[config.mk]
export PLATFORM = asap7
export DESIGN_NAME = signed_mult_seq_ctrl_flat
export DESIGN_NICKNAME = d
export VERILOG_FILES = /design/src/rtl/signed_mult_seq_ctrl_pkg.sv /design/src/rtl/signed_mult_seq_ctrl_if.sv /design/src/rtl/signed_mult_seq_ctrl_shift_add_core.sv /design/src/rtl/signed_mult_seq_ctrl.sv /design/src/flat_wrapper.sv
export SDC_FILE = /design/constraint.sdc
export NUM_CORES = 1
export LEC_CHECK = 0
export BUFFER_PORTS_ARGS = -buffer_cell BUFx2_ASAP7_75t_R
export CAP_MARGIN = 20
export CORE_ASPECT_RATIO = 1.25
export CORE_MARGIN = 1
export CORE_UTILIZATION = 40
export CORNER = BC
export CTS_BUF_LIST = BUFx16f_ASAP7_75t_R
export CTS_CLUSTER_SIZE = 40
export DETAILED_ROUTE_END_ITERATION = 6
export PLACE_DENSITY = 0.7
export SETUP_SLACK_MARGIN = 10.0
export SLEW_MARGIN = 25
export SYNTH_ARGS = -nofsm -noshare
export SYNTH_HDL_FRONTEND = slang
export SYNTH_HIERARCHICAL = 1
export SYNTH_MINIMUM_KEEP_SIZE = 0
export SYNTH_SLANG_ARGS = --single-unit
export TNS_END_PERCENT = 10
[constraint.sdc]
# times in ps, capacitances in fF
create_clock -name clk -period 480 [get_ports clk]
set_input_delay 96 -clock clk [delete_from_list [all_inputs] [get_ports clk]]
set_output_delay 96 -clock clk [all_outputs]
set_load 1 [all_outputs]
[src/rtl/signed_mult_seq_ctrl_pkg.sv]
// Shared types and defaults for the signed multiply sequencer.
package signed_mult_pkg;

  localparam int DEF_W       = 4;
  localparam int DEF_TIMEOUT = 16;

  typedef enum logic [2:0] {
    ST_IDLE  = 3'd0,
    ST_ABS_A = 3'd1,
    ST_ABS_B = 3'd2,
    ST_MUL   = 3'd3,
    ST_NEG   = 3'd4,
    ST_FIN   = 3'd5
  } state_e;

  // Wait counter must hold every value up to TIMEOUT.
  function automatic int tmo_cw(input int timeout);
    return $clog2(timeout + 1);
  endfunction

  localparam int DEF_TCW = tmo_cw(DEF_TIMEOUT);

endpackage

[src/rtl/signed_mult_seq_ctrl_if.sv]
// Select/finish handshake between the multiply sequencer and the complement unit.
interface signed_mult_seq_ctrl_if #(
  parameter int W = 4
);
  logic         cmp_sel;
  logic [W-1:0] cmp_in;
  logic [W-1:0] cmp_out;
  logic         cmp_finish;

  modport master (output cmp_sel, cmp_in, input cmp_out, cmp_finish);
  modport slave  (input cmp_sel, cmp_in, output cmp_out, cmp_finish);
endinterface

[src/rtl/signed_mult_seq_ctrl_shift_add_core.sv]
// Unsigned W x W shift-add multiplier: load once, then W steps leave the product in o_acc.
module shift_add_core #(
  parameter int W = 4
) (
  input  logic           clk,
  input  logic           rst,
  input  logic           i_load,
  input  logic           i_step,
  input  logic [W-1:0]   i_mcand,
  input  logic [W-1:0]   i_mult,
  output logic [2*W-1:0] o_acc,
  output logic [2*W-1:0] o_acc_next,
  output logic           o_last
);

  localparam int            CW   = (W > 1) ? $clog2(W) : 1;
  localparam logic [CW-1:0] LAST = CW'(W - 1);

  logic [2*W-1:0] r_acc;
  logic [W-1:0]   r_mcand;
  logic [W-1:0]   r_mult;
  logic [CW-1:0]  r_cnt;

  logic [W-1:0]   w_addend;
  logic [W:0]     w_sum;

  // Carry out of the upper-half add lands in the MSB after the shift.
  assign w_addend   = r_mult[0] ? r_mcand : '0;
  assign w_sum      = {1'b0, r_acc[2*W-1:W]} + {1'b0, w_addend};
  assign o_acc_next = {w_sum, r_acc[W-1:1]};
  assign o_acc      = r_acc;
  assign o_last     = (r_cnt == LAST);

  // NOTE: non-blocking assignments so every register samples pre-edge values.
  always_ff @(posedge clk or negedge rst) begin
    if (!rst) begin
      r_acc   <= '0;
      r_mcand <= '0;
      r_mult  <= '0;
      r_cnt   <= '0;
    end else if (i_load) begin
      r_acc   <= '0;
      r_mcand <= i_mcand;
      r_mult  <= i_mult;
      r_cnt   <= '0;
    end else if (i_step) begin
      r_acc   <= o_acc_next;
      r_mult  <= r_mult >> 1;
      r_cnt   <= r_cnt + CW'(1);
    end
  end

endmodule

[src/rtl/signed_mult_seq_ctrl.sv]
// Signed W-bit multiply sequencer: takes operand magnitudes via the complement unit,
// runs an unsigned shift-add, and re-applies the sign.
module signed_mult_seq_ctrl
  import signed_mult_pkg::*;
#(
  parameter int W       = DEF_W,
  parameter int TIMEOUT = DEF_TIMEOUT
) (
  input  logic                  clk,
  input  logic                  rst,
  input  logic                  i_start,
  input  logic [W-1:0]          i_a,
  input  logic [W-1:0]          i_b,
  output logic                  o_busy,
  output logic                  o_done,
  output logic                  o_err,
  output logic [2*W-1:0]        o_product,
  signed_mult_seq_ctrl_if.master cmp
);

  localparam int             TCW      = tmo_cw(TIMEOUT);
  localparam logic [TCW-1:0] TMO_LAST = TCW'(TIMEOUT - 1);

  state_e         r_state;
  state_e         w_next;

  logic [W-1:0]   r_a;
  logic [W-1:0]   r_b;
  logic           r_sign;
  logic           r_err;
  logic [2*W-1:0] r_product;
  logic [TCW-1:0] r_wait;

  logic           w_abs;
  logic           w_timeout;
  logic           w_load;
  logic           w_step;
  logic           w_last;
  logic [W-1:0]   w_load_mcand;
  logic [W-1:0]   w_load_mult;
  logic [2*W-1:0] w_acc;
  logic [2*W-1:0] w_acc_next;

  assign w_abs     = (r_state == ST_ABS_A) || (r_state == ST_ABS_B);
  assign w_timeout = w_abs && !cmp.cmp_finish && (r_wait == TMO_LAST);
  assign w_load    = (r_state != ST_MUL) && (w_next == ST_MUL);
  assign w_step    = (r_state == ST_MUL);

  assign o_err     = r_err;
  assign o_product = r_product;

  // A magnitude arriving this cycle bypasses its register straight into the core.
  always_comb begin
    w_load_mcand = r_a;
    w_load_mult  = r_b;
    if (r_state == ST_IDLE) begin
      w_load_mcand = i_a;
      w_load_mult  = i_b;
    end else if (r_state == ST_ABS_A) begin
      w_load_mcand = cmp.cmp_out;
    end else if (r_state == ST_ABS_B) begin
      w_load_mult  = cmp.cmp_out;
    end
  end

  shift_add_core #(.W(W)) u_core (
    .clk        (clk),
    .rst        (rst),
    .i_load     (w_load),
    .i_step     (w_step),
    .i_mcand    (w_load_mcand),
    .i_mult     (w_load_mult),
    .o_acc      (w_acc),
    .o_acc_next (w_acc_next),
    .o_last     (w_last)
  );

  always_ff @(posedge clk or negedge rst) begin
    if (!rst) r_state <= ST_IDLE;
    else      r_state <= w_next;
  end

  // NOTE: default assignment first so no path through the case infers a latch.
  always_comb begin
    w_next = r_state;
    case (r_state)
      ST_IDLE: begin
        if (i_start) begin
          if (i_a[W-1])      w_next = ST_ABS_A;
          else if (i_b[W-1]) w_next = ST_ABS_B;
          else               w_next = ST_MUL;
        end
      end
      ST_ABS_A: begin
        if (cmp.cmp_finish) w_next = r_b[W-1] ? ST_ABS_B : ST_MUL;
        else if (w_timeout) w_next = ST_FIN;
      end
      ST_ABS_B: begin
        if (cmp.cmp_finish) w_next = ST_MUL;
        else if (w_timeout) w_next = ST_FIN;
      end
      ST_MUL: begin
        if (w_last) w_next = (r_sign && (w_acc_next != '0)) ? ST_NEG : ST_FIN;
      end
      ST_NEG:  w_next = ST_FIN;
      ST_FIN:  w_next = ST_IDLE;
      default: w_next = ST_IDLE;
    endcase
  end

  always_comb begin
    o_busy      = 1'b0;
    o_done      = 1'b0;
    cmp.cmp_sel = 1'b0;
    cmp.cmp_in  = '0;
    case (r_state)
      ST_ABS_A: begin
        o_busy      = 1'b1;
        cmp.cmp_sel = 1'b1;
        cmp.cmp_in  = r_a;
      end
      ST_ABS_B: begin
        o_busy      = 1'b1;
        cmp.cmp_sel = 1'b1;
        cmp.cmp_in  = r_b;
      end
      ST_MUL, ST_NEG: o_busy = 1'b1;
      ST_FIN:         o_done = 1'b1;
      default: ;
    endcase
  end

  always_ff @(posedge clk or negedge rst) begin
    if (!rst) begin
      r_a       <= '0;
      r_b       <= '0;
      r_sign    <= 1'b0;
      r_err     <= 1'b0;
      r_product <= '0;
      r_wait    <= '0;
    end else begin
      if (w_next != r_state) r_wait <= '0;
      else if (w_abs)        r_wait <= r_wait + TCW'(1);

      case (r_state)
        ST_IDLE: begin
          if (i_start) begin
            r_a       <= i_a;
            r_b       <= i_b;
            r_sign    <= i_a[W-1] ^ i_b[W-1];
            r_err     <= 1'b0;
            r_product <= '0;
          end
        end
        ST_ABS_A: begin
          if (cmp.cmp_finish) r_a <= cmp.cmp_out;
          else if (w_timeout) begin
            r_err     <= 1'b1;
            r_product <= '0;
          end
        end
        ST_ABS_B: begin
          if (cmp.cmp_finish) r_b <= cmp.cmp_out;
          else if (w_timeout) begin
            r_err     <= 1'b1;
            r_product <= '0;
          end
        end
        ST_MUL: begin
          if (w_last && (w_next == ST_FIN)) r_product <= w_acc_next;
        end
        ST_NEG:  r_product <= ~w_acc + (2*W)'(1);
        default: ;
      endcase
    end
  end

endmodule

[src/flat_wrapper.sv]
// flat-port wrapper written by rule: the top's interface ports become plain ports
module signed_mult_seq_ctrl_flat import signed_mult_pkg::*;
#(
  parameter int W       = DEF_W,
  parameter int TIMEOUT = DEF_TIMEOUT
)
  (clk, rst, i_start, i_a, i_b, o_busy, o_done, o_err, o_product, cmp_cmp_sel, cmp_cmp_in, cmp_cmp_out, cmp_cmp_finish);
  signed_mult_seq_ctrl_if #(.W(W)) cmp_i ();
  input  logic clk;
  input  logic rst;
  input  logic i_start;
  input  logic [W-1:0] i_a;
  input  logic [W-1:0] i_b;
  output logic o_busy;
  output logic o_done;
  output logic o_err;
  output logic [2*W-1:0] o_product;
  output wire logic [$bits(cmp_i.cmp_sel)-1:0] cmp_cmp_sel;
  output wire logic [$bits(cmp_i.cmp_in)-1:0] cmp_cmp_in;
  input wire logic [$bits(cmp_i.cmp_out)-1:0] cmp_cmp_out;
  input wire logic [$bits(cmp_i.cmp_finish)-1:0] cmp_cmp_finish;
  assign cmp_cmp_sel = cmp_i.cmp_sel;
  assign cmp_cmp_in = cmp_i.cmp_in;
  assign cmp_i.cmp_out = cmp_cmp_out;
  assign cmp_i.cmp_finish = cmp_cmp_finish;
  signed_mult_seq_ctrl #(.W(W), .TIMEOUT(TIMEOUT)) u_core (.clk(clk), .rst(rst), .i_start(i_start), .i_a(i_a), .i_b(i_b), .o_busy(o_busy), .o_done(o_done), .o_err(o_err), .o_product(o_product), .cmp(cmp_i));
endmodule
==> results of run 1 <==
per-layer routing:
metal  track usage  vias to the layer above
M7               0                        -
M6               0                        0
M3          0.1495                      182
M4         0.01417                       31
M1               -                     1259
M2          0.1460                     1920
M5         0.02128                        0
cells by family (layout without fill, tap and decap cells):
group | Yosys count | after routing | synth area share
fa+ha+maj | 1 | 1 | 0.004387
xor+xnor | 15 | 15 | 0.05171
flops | 44 | 44 | 0.3585
other cells | 2 | 44 | 0.001880
simple gates | 114 | 114 | 0.2372
buf+inv | 59 | 74 | 0.07866
compound gates | 109 | 109 | 0.2676
registers in the layout (all words and copies together) (netlist names):
signal / cells
u_core/r_wait: 5
u_core/r_sign: 1
u_core/r_state: 3
u_core/r_b: 4
u_core/u_core/r_mcand: 4
u_core/o_err: 1
u_core/u_core/r_cnt: 2
u_core/u_core/o_acc: 8
u_core/r_a: 4
u_core/o_product: 8
u_core/u_core/r_mult: 4
final timing paths:
kind,from,endpoint,slack [ps],cells past startpoint
max,u_core/u_core/r_mult[0]$_DFFE_PN0P_,u_core/u_core/r_mult[1]$_DFFE_PN0P_,88,14
min,u_core/o_product[2]$_DFFE_PN0P_,u_core/o_product[2]$_DFFE_PN0P_,39,1
max reg2reg,u_core/u_core/r_mult[0]$_DFFE_PN0P_,u_core/u_core/r_mult[1]$_DFFE_PN0P_,88,14
min reg2reg,u_core/o_product[2]$_DFFE_PN0P_,u_core/o_product[2]$_DFFE_PN0P_,39,1
max in group asynchronous,rst,u_core/r_b[2]$_DFFE_PN0P_,357,1
min in group asynchronous,rst,u_core/o_product[3]$_DFFE_PN0P_,91,1
cells in the final DEF (no fill, tap or decap), types with 10 or more instances in the layout:
| cell | n |
|---|---|
| AND3x1 | 10 |
| AO21x1 | 34 |
| TIEHIx1 | 44 |
| OA211x2 | 16 |
| NOR2x1 | 27 |
| DFFASRHQNx1 | 44 |
| NAND2x1 | 16 |
| OA21x2 | 15 |
| INVx1 | 34 |
| AOI21x1 | 13 |
| AND2x2 | 14 |
| XNOR2x2 | 10 |
| OR3x1 | 19 |
| BUFx2 | 31 |
critical path: cells and delay by family, from the launching register on:
family | cells | cell delay [ps]
AOI/OAI and AO/OA | 6 | 127
and+or+nand+nor | 4 | 107
buffers and inverters | 3 | 67
DFF | 1 | 60
adders and majority gates | 1 | 23
area by class of cell:
type                       instances  area (sq um)  share of cell area
multi-input combinational        239         26.10              0.4932
inverter                          33         1.458             0.02756
clock inverter                     3        0.1458            0.002756
timing repair buffer              33         2.435             0.04602
clock buffer                       5         1.604             0.03031
tie                               44         1.925             0.03637
tap                               88         2.566             0.04850
sequential                        44         16.68              0.3152
power by group:
part           switching (mW)  internal (mW)
Combinational           0.395          0.390
Sequential             0.0808          0.227
Clock                  0.0553         0.0964
Total                   0.531          0.714
per-stage QoR:
step	setup slack (ps)	util
2_1_floorplan	111.0	-
3_3_place_gp	95.02	0.4480
3_5_place_dp	90.25	0.4480
4_1_cts	89.39	0.4634
5_1_grt	73.19	0.4634
6_report	87.85	0.4634
==> metrics, run 1 <==
Core Footprint=114.2 sq um; final WL=902 um; Die Wd=11.65 um; initial drt markers=81; diode count=0; Vias=3392; RSZ-0062 raised after global routing=no; cts hold-fix bufs=0; clk slew on worst S/H paths=9 ps; Final Setup Violations=0; num ports=32; FFs w/ async S/R, synth=1.000; Worst EP required=508 ps; gp weighted congestion=0.5350; Setup CP Type=flop to flop; Nets=417; WL/cell=1.845 um; htree depth=2; worst path arrival time=420 ps; Routed Antenna Nets=0; largest cells by area after synthesis=DFFASRHQNx1 36%, AO21x1 6.4%, NOR2x1 5.1%; most frequent cell after synthesis=DFFASRHQNx1; drt first pass iters=4; worst hold margin=39.45 ps; setup TNS=0 ps; Die Y=14.06 um; vias in the first global route=3070; clock buffer depth=2; Hold Fails Final Rpt=0; PwrDens=23520 mW/mm^2; fraction of layout cells with a size suffix above 1=0.3142; maxcap violations=0; total gr overflow=0; Unique masters post-synth=41; Synth top area share=0.3585; Synth Flop Type=DFFASRHQNx1; relative slew slack=0.5283; Remaining DRCs=0; most used cell, CP=INVx1; gr usage total=0.06854; routed vias/inst=6.937; VDD IR max=5795 uV; CTS Root Cell=BUFx16f; hpwl dp=656.4 um; die area=163.7 sq um; CTS tree=built; power consumption=1.244 mW; skew final=2.198 ps; Synth Register Bits=44; Tightest Pin Transition=151.0 ps; port bufs=31; # fillers=592; Worst-Skew Late Latency=32 ps; M2 WL=326 um; Worst setup SP type=flop; Top Layer Used=M5; sequential share of the synthesized area=0.3585; post-CTS sizing=0; post-route cell area=52.91 sq um; largest fanout on the critical path=16; Leakage=27.49 nW; Syn Std Cell Area=46.53 sq um; CP max stage cell=DFFASRHQNx1; largest net degree at the start of global routing=45; final number of max-transition violations=0; Post-CTS Setup Repair Bufs=0; Worst path max stage delay=61 ps; DR WL M4=63 um; CP Capture Type=flop; Syn Area/Cell=0.1352 sq um; worst hold path class=flop to flop; fmax=2550 MHz; Synth Warn #=34; Syn Inst Count=344; Initial Utilization=0.4074; Synth area leader=DFFASRHQNx1; placed cell count=481; final worst path period share=0.8170; Non-Filler Instances=489; first-pass GRT wire length=1476 um; Post-DP Area=51.16 sq um; Num CTS Buffers=5; commonest cells in the synthesized netlist=44 x DFFASRHQNx1, 34 x AO21x1, 32 x INVx1; P&R area growth vs syn=13.73%; status=completed; Clock Sinks=44; Rows=44; M3 wire length=483 um; Min Clock Period, post-route=392.1 ps; CP cell instances=OR3x1 -> FAx1 -> INVx1 -> AO221x1 -> OAI21x1 -> AO32x1 -> OR5x2 -> AOI21x1 -> OR3x2 -> AND3x1 -> BUFx3 -> INVx1 -> OA211x2 -> AO21x1
Note: power is estimated with default switching activity, not from simulation.
==> run 2, diff against run 1 <==
clock period = 380 ps   (was 480 ps; I/O delays follow)
==> run 2 against run 1 <==
  * Maximum frequency grew 8.8%
  * Critical path depth decreased by 1
  * Non-clock buffer count is 3 higher
  * Register-to-register slack got worse by 68 ps
  * Setup slack lost 68 ps
  * Hold slack better by 0.24 ps
  * Critical endpoint is now u_core/u_core/r_mult[0]$_DFFE_PN0P_
==> metrics, run 2 (same netlist as run 1, synthesis figures left out) <==
RSZ-0062 raised after global routing=no; num ports=32 (unchanged); Die Wd=11.65 um (unchanged); CP cell instances=BUFx3 -> OR4x1 -> OA211x2 -> OAI21x1 -> NAND2x1 -> OR4x1 -> OR5x2 -> AOI21x1 -> OR3x2 -> AND3x1 -> INVx1 -> OA211x2 -> AO21x1; # fillers=619 (+4.6%); drt first pass iters=4 (unchanged); gr usage total=0.06865 (+0.0001071); Worst setup SP type=flop; CTS tree=built; largest fanout on the critical path=11 (-5); part of the power in the clock network=0.121 (about the same); WL/cell=1.859 um (+0.81%); die area=163.7 sq um (unchanged); fin util=0.4653 (+0.001916); net switching power=0.6713 mW (+26%); total gr overflow=0 (unchanged); fmax=2775 MHz (+8.8%); Die Y=14.06 um (unchanged); Rows=44 (unchanged); final number of max-transition violations=0 (unchanged); Worst Setup SP=u_core/u_core/r_mult[0]$_DFFE_PN0P_; status=completed; min-delay src=u_core/o_product[4]$_DFFE_PN0P_; Setup CP Type=flop to flop; clock buffer depth=2 (unchanged); skew final=3.171 ps (+0.9732 ps); final worst path period share=0.9482 (+0.1312); Non-Filler Instances=491 (+0.41%); hpwl dp=664.4 um (+1.2%); CP max stage cell=OR5x2; first-pass GRT wire length=1455 um (-1.4%); CTS Root Cell=BUFx16f; combinational power share=0.636 (+0.006); gp weighted congestion=0.5766 (+7.8%); final WL=913 um (+1.2%); Num CTS Buffers=5 (unchanged); R2R setup slack=20 ps (-68 ps); htree depth=2 (unchanged); clk slew on worst S/H paths=8 ps (about the same); worst path arrival time=388 ps (-32 ps); Hold Fails Final Rpt=0 (unchanged); worst flop-to-flop path startpoint=u_core/u_core/r_mult[0]$_DFFE_PN0P_; Tightest Pin Transition=148.9 ps (-2.044 ps); Clock Sinks=44 (unchanged); worst hold path class=flop to flop; largest net degree at the start of global routing=45 (unchanged); Min Clock Period, post-route=360.3 ps (-31.84 ps); Sw Ratio=0.4251 (-0.001403); Remaining DRCs=0 (unchanged); PwrDens=29720 mW/mm^2 (+26%); routed vias/inst=6.868 (-0.99%); most frequent cells in the layout=44 x DFFASRHQNx1, 44 x TIEHIx1, 34 x AO21x1, 33 x INVx1, 31 x BUFx2; vias in the first global route=3132 (+2.0%); Core Footprint=114.2 sq um (unchanged); initial drt markers=71 (-12%); Int Pwr=0.9078 mW (+27%); Routed Antenna Nets=0 (unchanged); maxcap violations=0 (unchanged); setup TNS=0 ps (unchanged); fraction of layout cells with a size suffix above 1=0.3201 (+0.005885); relative slew slack=0.5346 (+0.006388); Worst-Skew Late Latency=33 ps (about the same); Leakage=27.69 nW (+0.71%); Worst EP required=408 ps (-100 ps); cts hold-fix bufs=0 (unchanged); Nets=420 (+0.72%); Initial Utilization=0.4074 (unchanged); power consumption=1.579 mW (+27%); port bufs=31 (unchanged); CP Capture Type=flop; Worst path max stage delay=48 ps (-13 ps); Flop pwr share=0.243 (-0.005); placed cell count=481 (unchanged); diode count=0 (unchanged); VDD IR max=6926 uV (+20%); Vias=3372 (-0.59%); post-CTS sizing=0 (unchanged); Final Setup Violations=0 (unchanged); P&R area growth vs syn=14.20%
==> run 2: cell count changes in the layout (fill, tap and decap cells not counted), sizes merged <==
cell	delta
INV	-1
BUF	+3
==> run 2: stage by stage <==
stage               hold slack, ps  setup WS (ps)  area [sq um]
floorplan                    38.10          11.01         48.36
global placement             39.47          25.70         51.16
detailed placement           39.75          18.12         51.16
CTS                          39.98          16.71         52.87
global route                 40.83          11.82         53.13
finish                       39.69          19.69         53.13
==> run 2: layout make-up <==
cell class,instances,area (sq um),area share
Timing Repair Buffer,36,2.697,0.05077
Sequential cell,44,16.68,0.3139
Clock buffer,5,1.604,0.03019
Multi-Input combinational cell,239,26.10,0.4912
Tie cell,44,1.925,0.03622
Clock inverter,2,0.1021,0.001921
Inverter,33,1.458,0.02744
Tap cell,88,2.566,0.04830
==> run 2: final timing paths <==
path                                                              to  cells past startpoint
worst max-delay path             u_core/u_core/r_mult[0]$_DFFE_PN0P_                     13
worst min-delay path                 u_core/o_product[4]$_DFFE_PN0P_                      1
worst max register to register   u_core/u_core/r_mult[0]$_DFFE_PN0P_                     13
worst min register to register       u_core/o_product[4]$_DFFE_PN0P_                      1
max in group asynchronous       u_core/u_core/r_mcand[2]$_DFFE_PN0P_                      1
min in group asynchronous            u_core/o_product[2]$_DFFE_PN0P_                      1
==> run 2: power groups by stage <==
| stage | sequential, mW | clock (mW) | combinational (mW) |
|---|---|---|---|
| after floorplan | 0.362 | 0 | 0.944 |
| after global placement | 0.390 | 0 | 0.979 |
| after detailed placement | 0.392 | 0 | 0.985 |
| after CTS | 0.390 | 0.193 | 0.989 |
| after global routing | 0.390 | 0.197 | 1.05 |
| final | 0.384 | 0.190 | 1.00 |
==> run 2: what timing repair did <==
action	CTS	global route
setup endpoints to repair	0	3
setup buffers	0	3
endpoints found under the hold margin	0	0
==> run 2: critical path, delay by kind of cell (launching register included) <==
family	cells	cell delay [ps]
buffers and inverters	2	43
AND/OR/NAND/NOR	6	148
AO/OA/AOI/OAI	5	115
flip-flops	1	47
==> run 2: metal layers <==
metal	wire length, um	track usage	vias up
M5	37	0.02584	2
M1	-	-	1264
M2	324	0.1457	1915
M6	0	0	0
M3	493	0.1452	153
M7	0	0	-
M4	57	0.01637	38
==> run 3, diff against run 2 <==
REMOVE_ABC_BUFFERS = 1   (was unset)
==> run 3 against run 2 <==
  * Setup slack better by 3.2 ps
  * Die area stayed put
  * First-iteration DRC count down 35%
  * Largest power group unchanged
==> metrics, run 3 (same netlist as run 1, synthesis figures left out) <==
cts hold-fix bufs=0 (unchanged); Setup CP Type=flop to flop; Remaining DRCs=0 (unchanged); CP Capture Type=flop; routed vias/inst=6.757 (-1.6%); hpwl dp=647.4 um (-2.6%); Hold Fails Final Rpt=0 (unchanged); worst hold path class=flop to flop; Clock Sinks=44 (unchanged); drt first pass iters=3 (-1); CTS Root Cell=BUFx16f; worst flop-to-flop path startpoint=u_core/u_core/r_mult[0]$_DFFE_PN0P_; RSZ-0062 raised after global routing=no; die area=163.7 sq um (unchanged); # fillers=634 (+2.4%); Initial Utilization=0.4074 (unchanged); largest net degree at the start of global routing=45 (unchanged); Rows=44 (unchanged); Vias=3338 (-1.0%); grt M3 use=0.1458 (+0.0005607); worst path arrival time=384 ps (-5 ps); Worst setup SP type=flop; diode count=0 (unchanged); Final Setup Violations=0 (unchanged); fraction of layout cells with a size suffix above 1=0.3227 (+0.002561); WL/cell=1.798 um (-3.3%); Worst EP required=407 ps (about the same); Tightest Pin Transition=148.4 ps (-0.4680 ps); gr usage total=0.06840 (-0.0002425); Routed Antenna Nets=0 (unchanged); Post-CTS Setup Repair Bufs=0 (unchanged); final worst path period share=0.9397 (-0.008529); gp weighted congestion=0.5593 (-3.0%); post-route cell area=53.35 sq um (+0.41%); Worst Setup SP=u_core/u_core/r_mult[0]$_DFFE_PN0P_; power consumption=1.582 mW (+0.15%); skew final=2.350 ps (-0.8214 ps); Core Footprint=114.2 sq um (unchanged); PwrDens=29650 mW/mm^2 (-0.26%); clock buffer depth=2 (unchanged); total gr overflow=0 (unchanged); first-pass GRT wire length=1470 um (+1.0%); Worst-Skew Late Latency=32 ps (about the same); Min Clock Period, post-route=357.1 ps (-3.241 ps); num ports=32 (unchanged); vias in the first global route=3158 (+0.83%); status=completed; relative slew slack=0.5361 (+0.001463); Die Y=14.06 um (unchanged); largest fanout on the critical path=11 (unchanged); final WL=888 um (-2.7%); GR peak layer=M2; min-delay src=u_core/o_product[2]$_DFFE_PN0P_; Leakage=27.90 nW (+0.75%); Num CTS Buffers=5 (unchanged); fmax=2801 MHz (+0.91%); CTS tree=built; setup TNS=0 ps (unchanged); M4 usage=0.01369 (-0.002688); most frequent cells in the layout=44 x DFFASRHQNx1, 44 x TIEHIx1, 34 x INVx1, 34 x AO21x1, 31 x BUFx2; post-CTS sizing=0 (unchanged); Die Wd=11.65 um (unchanged); clk slew on worst S/H paths=9 ps (about the same); Nets=422 (+0.48%); P&R area growth vs syn=14.67%; maxcap violations=0 (unchanged); initial drt markers=46 (-35%); VDD IR max=6681 uV (-3.5%); Post-DP Area=51.25 sq um (+0.17%); port bufs=31 (unchanged); M2 Use GR=0.1459 (+0.0001555); final number of max-transition violations=0 (unchanged); htree depth=2 (unchanged)
## run 3: final timing paths
kind | end | slack (ps) | cells past startpoint
min | u_core/o_product[2]$_DFFE_PN0P_ | 40 | 1
min reg2reg | u_core/o_product[2]$_DFFE_PN0P_ | 40 | 1
min in group asynchronous | u_core/u_core/r_mcand[1]$_DFFE_PN0P_ | 75 | 1
max in group asynchronous | u_core/o_err$_DFFE_PN0P_ | 280 | 1
max | u_core/u_core/r_mult[1]$_DFFE_PN0P_ | 23 | 13
max reg2reg | u_core/u_core/r_mult[1]$_DFFE_PN0P_ | 23 | 13
## run 3: routing by layer
metal  vias up  wire length, um
M1        1268                -
M2        1882              335
M3         159              461
M4          29               57
M5           0               34
M6           0                0
M7           -                0
## run 3: report_power, final
part / switching, mW / internal, mW / leakage [nW] / total (mW)
Combinational: 0.501 / 0.503 / 21.2 / 1.00
Sequential: 0.0979 / 0.287 / 4.96 / 0.385
Clock: 0.0707 / 0.122 / 1.70 / 0.192
## run 3: per-stage QoR
step | setup slack [ps] | cells | hold WS (ps) | utilization
2_1_floorplan | -11.69 | 360 | 38.10 | -
3_3_place_gp | 25.93 | 482 | 39.43 | 0.4488
3_5_place_dp | 18.27 | 482 | 39.75 | 0.4488
4_1_cts | 16.78 | 490 | 39.98 | 0.4641
5_1_grt | 10.44 | 494 | 40.92 | 0.4672
6_report | 22.93 | 494 | 39.66 | 0.4672
## run 3: area by class of cell
cell class                      instances  area [sq um]  share of cell area
Multi-Input combinational cell        239         26.10              0.4892
Sequential cell                        44         16.68              0.3127
Timing Repair Buffer                   38         2.872             0.05384
Tap cell                               88         2.566             0.04810
Tie cell                               44         1.925             0.03608
Clock buffer                            5         1.604             0.03006
Inverter                               33         1.458             0.02733
Clock inverter                          3        0.1458            0.002733
## run 3: worst max-delay path: stages, from the launching register on
cell and delay [ps]:
DFFASRHQNx1 54, OR3x1 23, FAx1 24, INVx1 15, AO221x1 23, OAI21x1 8
AO32x1 26, OR5x2 48, AOI21x1 14, OR3x2 17, AND3x1 20, INVx1 22
OA211x2 38, AO21x1 16
